<file path="config.mk">
export PLATFORM = asap7
export DESIGN_NAME = demux_scheduler
export DESIGN_NICKNAME = d
export VERILOG_FILES = /design/src/rtl/demux_scheduler.sv
export SDC_FILE = /design/constraint.sdc
export NUM_CORES = 1
export LEC_CHECK = 0
export ABC_CLOCK_PERIOD_IN_PS = 370
export CAP_MARGIN = 0
export CORE_ASPECT_RATIO = 1.2
export CORE_MARGIN = 1
export CORE_UTILIZATION = 35
export CORNER = TC
export CTS_BUF_LIST = BUFx4_ASAP7_75t_R
export DETAILED_ROUTE_END_ITERATION = 16
export DONT_BUFFER_PORTS = 1
export PLACE_DENSITY_LB_ADDON = 0.25
export SYNTH_ARGS = -nofsm -noshare
export SYNTH_HDL_FRONTEND = slang
export SYNTH_SLANG_ARGS = --single-unit
</file>
<file path="constraint.sdc">
# times in ps, capacitances in fF
create_clock -name i_clk -period 370 [get_ports i_clk]
set_input_delay 18.5 -clock i_clk [delete_from_list [all_inputs] [get_ports i_clk]]
set_output_delay 18.5 -clock i_clk [all_outputs]
set_load 1 [all_outputs]
</file>
<file path="src/rtl/demux_scheduler.sv">
// Round-robin scheduler feeding a 1-to-4 serial demux: arbitrates, captures a payload, shifts it MSB-first.
// Optional even-parity trailer bit when DEMUX_SCHED_PARITY_EN is defined.
module demux_scheduler #(
    parameter int WIDTH = 8,
    parameter int GAP   = 1
) (
    input  logic                 i_clk,
    input  logic                 i_rst,
    input  logic [3:0]           i_req,
    input  logic [4*WIDTH-1:0]   i_data,
    output logic [3:0]           o_grant,
    output logic                 o_din,
    output logic [1:0]           o_addr,
    output logic                 o_frame,
    output logic                 o_busy
);

`ifdef DEMUX_SCHED_PARITY_EN
    localparam int N = WIDTH + 1;
`else
    localparam int N = WIDTH;
`endif
    localparam int CMAX = (N > GAP) ? N : GAP;
    localparam int CW   = $clog2(CMAX + 1);
    localparam logic [CW-1:0] N_LAST = CW'(N - 1);
    localparam logic [CW-1:0] G_LAST = (GAP > 0) ? CW'(GAP - 1) : '0;

    typedef enum logic [1:0] {S_IDLE, S_SHIFT, S_GAP} state_t;

    state_t            r_state;
    logic [1:0]        r_last;
    logic [WIDTH-1:0]  r_sreg;
    logic [CW-1:0]     r_cnt;
    logic [3:0]        r_grant;
    logic              r_din;
    logic [1:0]        r_addr;
    logic              r_frame;
    logic              r_busy;
`ifdef DEMUX_SCHED_PARITY_EN
    logic              r_par;
`endif

    logic [1:0]        w_win;
    logic [1:0]        w_idx;
    logic              w_any;
    logic [WIDTH-1:0]  w_payload;

    // Walk priority from lowest to highest so the highest-priority requester is written last.
    always_comb begin
        w_any = |i_req;
        w_win = r_last;
        w_idx = '0;
        for (int i = 4; i >= 1; i--) begin
            w_idx = r_last + 2'(i);
            if (i_req[w_idx]) w_win = w_idx;
        end
    end

    assign w_payload = i_data[int'(w_win)*WIDTH +: WIDTH];

    always_ff @(posedge i_clk or posedge i_rst) begin
        if (i_rst) begin
            r_state <= S_IDLE;
            r_last  <= 2'd3;
            r_sreg  <= '0;
            r_cnt   <= '0;
            r_grant <= '0;
            r_din   <= 1'b0;
            r_addr  <= '0;
            r_frame <= 1'b0;
            r_busy  <= 1'b0;
`ifdef DEMUX_SCHED_PARITY_EN
            r_par   <= 1'b0;
`endif
        end else begin
            r_grant <= '0;
            case (r_state)
                S_IDLE: begin
                    if (w_any) begin
                        r_state <= S_SHIFT;
                        r_last  <= w_win;
                        r_addr  <= w_win;
                        r_grant <= 4'b0001 << w_win;
                        r_sreg  <= {w_payload[WIDTH-2:0], 1'b0};
                        r_din   <= w_payload[WIDTH-1];
                        r_frame <= 1'b1;
                        r_busy  <= 1'b1;
                        r_cnt   <= '0;
`ifdef DEMUX_SCHED_PARITY_EN
                        r_par   <= ^w_payload;
`endif
                    end
                end
                S_SHIFT: begin
                    if (r_cnt == N_LAST) begin
                        r_din   <= 1'b0;
                        r_frame <= 1'b0;
                        r_cnt   <= '0;
                        if (GAP > 0) begin
                            r_state <= S_GAP;
                        end else begin
                            r_state <= S_IDLE;
                            r_busy  <= 1'b0;
                        end
                    end else begin
                        r_cnt  <= r_cnt + CW'(1);
                        r_sreg <= r_sreg << 1;
`ifdef DEMUX_SCHED_PARITY_EN
                        r_din  <= (r_cnt == CW'(WIDTH - 1)) ? r_par : r_sreg[WIDTH-1];
`else
                        r_din  <= r_sreg[WIDTH-1];
`endif
                    end
                end
                S_GAP: begin
                    if (r_cnt == G_LAST) begin
                        r_state <= S_IDLE;
                        r_busy  <= 1'b0;
                    end else begin
                        r_cnt <= r_cnt + CW'(1);
                    end
                end
                default: r_state <= S_IDLE;
            endcase
        end
    end

    assign o_grant = r_grant;
    assign o_din   = r_din;
    assign o_addr  = r_addr;
    assign o_frame = r_frame;
    assign o_busy  = r_busy;

endmodule
</file>
=== Word-level counts from Yosys, hierarchy flattened ===
Index checks and enable logic that the tools add are counted.

* Bits in registers: 25
* Bits in latches: 0
* Bits in writable memories: 0
* Memory bits (read-only): 0
* Word-level logic and storage cells: 69
* Memories kept: 0

* Add/subtract/negate cells: 4
* Multiply operators: 0
* Div/mod/pow operators: 0
* Order comparisons: 3
* Equality and inequality tests: 8
* Shifts and indexed selects: 2
* Mux-type cells: 30
* Bitwise gates (word level): 0
* Reductions and logical operators: 13

{| class="wikitable"
|+ Operators by type and width
! kind !! number
|-
| $shiftx 32x6->8 || 1
|-
| $mux 4 || 5
|-
| $mux 8 || 2
|-
| $pmux 8 s2 || 1
|-
| $reduce_and 3->1 || 5
|-
| $mux 2 || 6
|-
| $pmux 4 s3 || 1
|-
| $ne 2x2->1 const B || 5
|-
| $lt 2x3->1 const B || 3
|-
| $mux 1 || 8
|-
| $bmux 1 s2 || 3
|-
| $pmux 1 s2 || 3
|-
| $pmux 2 s3 || 1
|-
| $add 2x2->2 const B || 2
|-
| $add 4x1->4 const B || 1
|-
| $eq 4x3->1 const B || 1
|-
| $logic_not 4->1 || 1
|-
| $reduce_and 2->1 || 2
|-
| $reduce_bool 2->1 || 2
|-
| $reduce_or 4->1 || 1
|-
| $shl 1x2->4 const A || 1
|-
| $reduce_bool 3->1 || 1
|-
| $add 2x1->2 const B || 1
|-
| $eq 2x1->1 const B || 1
|-
| 2 further kinds || 2
|}

=== Logic depth before layout (Yosys ltp) ===
* Word-level depth: 9
* Depth in mapped cells: 8
* Depth with buffers taken out: 7

=== Worst setup path before layout ===
No wires, ideal clock.

* Path type: register -> register
* From: reg r_cnt[2]
* To: reg r_sreg[4]
* Setup time: 18.8 ps
* Arrival: 258.8 ps
* Data required time: 351.2 ps
* Setup slack: 92.5 ps
* Cell stages (with the launch flop): 8
* Buffers on the path: 0
* Clock period less this slack: 277.5 ps
* Path through: DFFASRHQNx1 > OR3x1 > OA211x2 > NOR2x2 > INVx6 > AND3x1 > AOI21x1 > OA21x2

* Word-level cells in the longest chain between the ends: 3

{| class="wikitable"
|+ Ends and longest elaborated chain
! what !! RTL line !! source
|-
| from (decl) || 33 || <nowiki>logic [CW-1:0] r_cnt;</nowiki>
|-
| from (signal assigned) || 106 || <nowiki>r_cnt <= r_cnt + CW'(1);</nowiki>
|-
| from (signal assigned) || 120 || <nowiki>r_cnt <= r_cnt + CW'(1);</nowiki>
|-
| $eq 4x3->1 || 95 || <nowiki>if (r_cnt == N_LAST) begin</nowiki>
|-
| $ne 2x2->1 (no line) || n/a ||
|-
| $reduce_and 3->1 (no line) || n/a ||
|-
| to (signal assigned) || 84 || <nowiki>r_sreg <= {w_payload[WIDTH-2:0], 1'b0};</nowiki>
|-
| to (signal assigned) || 107 || <nowiki>r_sreg <= r_sreg << 1;</nowiki>
|-
| to (decl) || 32 || <nowiki>logic [WIDTH-1:0] r_sreg;</nowiki>
|}

Every way passes these cells.
A chain may end at the register's enable or synchronous reset.

=== Worst setup path after layout ===
* From: reg r_last[0]
* To: reg r_sreg[5]

* Word-level cells in the longest chain between the ends: 9
* Elaborated cells on any way between the ends: 15

{| class="wikitable"
|+ Ends and longest elaborated chain
! what !! RTL line !! source
|-
| from (decl) || 31 || <nowiki>logic [1:0] r_last;</nowiki>
|-
| from (signal assigned) || 81 || <nowiki>r_last <= w_win;</nowiki>
|-
| $add 2x2->2 || 54 || <nowiki>w_idx = r_last + 2'(i);</nowiki>
|-
| $bmux 1 s2 || 55 || <nowiki>if (i_req[w_idx]) w_win = w_idx;</nowiki>
|-
| $mux 1 (not written as such) || 55 ||
|-
| $mux 2 (2 in a row) || 55 ||
|-
| $mux 2 * || 55 ||
|-
| $shiftx 32x6->8 * || 59 || <nowiki>assign w_payload = i_data[int'(w_win)*WIDTH +: WIDTH];</nowiki>
|-
| $mux 8 * || 79 || <nowiki>if (w_any) begin</nowiki>
|-
| $pmux 8 s2 * || 77 || <nowiki>case (r_state)</nowiki>
|}

Every way passes the cells marked *; elsewhere a longest branch is shown, timed or not. The select of a mux whose other input is x is not followed.

==> summary.txt <==
Run status
  – Result of the run: finished clean

Clock tree
  – Sink Count: 24
  – Clock transition at the registers of the reported paths: 28 ps
  – Clock tree from TritonCTS: built
  – Clock latency on the worst-skew pair: 54 ps
  – Number of CTS-inserted buffers: 3
  – Deepest clock path buffer count: 2
  – Resized Gates After CTS: 0
  – Clock root cell: BUFx4
  – Total number of H-tree levels: 1

Finish
  – Sequential Area: 9.10 um2
  – Commonest cells after routing, fill and taps aside: DFFASRHQNx1, TIEHIx1, BUFx2
  – Count of antenna diodes in the layout: 0
  – Area growth from synthesis to layout: 18.9%
  – Number of filler instances in the final layout: 331
  – Fraction of final layout cells sized beyond drive strength 1: 0.269
  – Multi-input gate area in the final layout: around 12 um2
  – Final cell area excluding filler cells: 27.6 um2
  – Nets: between 200 and 250

Critical path
  – Required time of the worst setup path: 408 ps
  – Minimum setup slack among reg-to-reg paths: 36 ps
  – CP endpoint kind: flip-flop
  – CP Data Arrival Time: approximately 370 ps
  – Most common cell type on the critical path: BUFx2
  – Cell Chain, Critical Path: NAND2x2 > OA211x2 > OA21x2 > AND3x1 > AOI211x1 > BUFx2 > AOI221x1 > BUFx2
  – Critical path class: reg -> reg
  – CP Max Fanout: 13
  – Worst Setup Start Kind: flip-flop
  – Highest cell delay on the worst timing path: 93 ps
  – Standard cell with the maximum stage delay on the critical path: DFFASRHQNx1

STA
  – Maximum clock rate: about 3000 MHz
  – Min cycle time layout: 334 ps
  – Max Slew Vio Count: 0
  – Final setup violation count: 0
  – Worst slew pin tran: 216 ps
  – Hold violation total from the final report: 0
  – Worst slew margin: 0.326
  – Worst clock skew: 3.32 ps
  – Unrepaired setup endpoints after global routing: false
  – Final period utilization: 0.902
  – Final sum of negative setup slack: 0 ps

Routing
  – Final ANT Viol Nets: 0
  – First-pass iteration count of the detailed router: 5
  – Final wirelength: 504 um
  – DR WL M4: 62 um
  – Post-DR vias/cell: 6.57
  – Via count: 1788
  – Per-cell routed wire length: 1.85 um
  – Routed wl M3: 258 um
  – Length of routed wiring on M2: 158 um
  – Post-detailed-route DRC marker count: 0
  – Drt initial violations: 34

Run
  – Reported max-cap violation count: 0

Synthesis
  – Synthesized area per cell: about 0.14 um2
  – Netlist cell types: 33
  – Cell area after synthesis: 23.2 um2
  – Cell type contributing the most total cell area after synthesis: DFFASRHQNx1
  – Cell count after synthesis: 162
  – Most used DFF post-synth: DFFASRHQNx1
  – Share of flip-flops with an asynchronous set or reset after synthesis: 1.00
  – Number of warnings issued by yosys: 1
  – Proportion of netlist area held by the largest area contributor: 0.392
  – Number of synthesized register bits: 24
  – Share of synthesized area occupied by flip-flops and latches: 0.392
  – Leading cell types by total area after synthesis: DFFASRHQNx1, AND3x1, AOI21x1

Floorplanning
  – I/O pins: 47
  – Floorplan die area: 103 um2
  – Die height: 10.9 um
  – Core area: ~64 um2
  – Initial Utilization: 0.363
  – Horizontal extent of the die: 9.44 um
  – Std cell rows: 32

Global route
  – Most used routing layer in global routing: M3
  – Global-route track usage on M2: 0.109
  – M4 track demand over resource: 0.0264
  – Via count of the first global-routing pass: 1683
  – Aggregate global routing overflow: 0
  – Pin count of the biggest net entering global routing: 25
  – Overall track demand over capacity in global routing: 0.0586
  – Global-route wire length before repair: roughly 780 um
  – M3 global-route usage: 0.124

Placed design
  – Detail Placement HPWL: 384 um
  – Weighted congestion reported at the end of routability-driven placement: roughly 0.52
  – Placed inst area: 25.4 um2
  – # port buffers: 0

Min path
  – Class of the tightest hold or removal check: in -> reg

Power
  – Worst VDD drop: 2850 uV
  – Power density relative to cell area: ~19000 nW/um2
  – Leakage power total: between 15 and 20 nW
## cells in the mapped netlist, types with 5 or more instances
| cell | number |
|---|---|
| OA211x2 | 8 |
| NAND2x1 | 7 |
| OA21x2 | 5 |
| AND2x2 | 5 |
| NOR2x1 | 7 |
| DFFASRHQNx1 | 24 |
| AND3x1 | 16 |
| OR3x1 | 8 |
| AO21x1 | 8 |
| AOI211x1 | 5 |
| AOI21x1 | 10 |
| INVx1 | 20 |
## layer usage
| layer | vias up | share of wire |
|---|---|---|
| M1 | 654 | - |
| M2 | 975 | 0.31 |
| M3 | 138 | 0.51 |
| M4 | 21 | 0.12 |
| M5 | 0 | 0.048 |
| M6 | 0 | 0 |
| M7 | - | 0 |
## cell type report
class                   count  area share
multi-input cells         109       0.444
flip-flops and latches     24       0.329
repair buffers             26      0.0713
well taps                  64      0.0676
tie cells                  24      0.0380
inverters                  21      0.0359
clock buffers               3      0.0111
clock inverters             1     0.00264
## worst paths after layout
path                                 from          to  cells after the start
min in group asynchronous           i_rst   o_addr[0]                      2
worst min-delay path             i_req[2]  o_grant[3]                      3
worst max register to register  r_last[0]   r_sreg[5]                      8
worst min register to register  o_addr[0]   o_addr[0]                      1
worst max-delay path            r_last[0]   r_sreg[5]                      8
max in group asynchronous           i_rst   r_last[1]                      2
## where the power goes
part           switching [mW]  internal [mW]
registers              0.0380          0.125
clock network          0.0245         0.0159
logic                   0.174          0.157
## cell families (layout without fill, tap and decap cells)
| kind of cell | after synthesis | in the layout | share of synthesized area |
|---|---|---|---|
| buffers and inverters | 28 | 51 | 0.0785 |
| AO/OA/AOI/OAI | 55 | 55 | 0.302 |
| flip-flops | 24 | 24 | 0.392 |
| other | 1 | 24 | 0.00188 |
| AND/OR/NAND/NOR | 52 | 52 | 0.212 |
| XOR/XNOR | 2 | 2 | 0.0138 |
## state kept, by name (all words and copies together) (netlist names)
name,flops
r_state,2
r_sreg,7
o_addr,2
o_frame,1
o_grant,4
r_last,2
o_busy,1
o_din,1
r_cnt,4
## timing repair
item	CTS	global route
setup endpoints to repair	0	1
hold buffers	21	0
setup buffers	0	4
endpoints found under the hold margin	23	0
## through the flow
stage	hold slack, ps	power (mW)	utilization	std cells	worst slack, ps
6_report	5.33	0.534	0.432	272	36.2
5_1_grt	5.06	0.554	0.432	272	25.4
4_1_cts	3.87	0.522	0.427	268	7.02
3_5_place_dp	38.6	0.450	0.397	243	43.1
3_3_place_gp	37.7	0.443	0.397	243	52.0
2_1_floorplan	35.1	0.438	-	185	92.5
## critical path, delay by kind of cell (launching register included)
| family | cells | cell delay [ps] |
|---|---|---|
| simple gates | 2 | 60 |
| buf+inv | 2 | 48 |
| compound gates | 4 | 115 |
| flops | 1 | 93 |
Power figures use the tool's default switching activity.
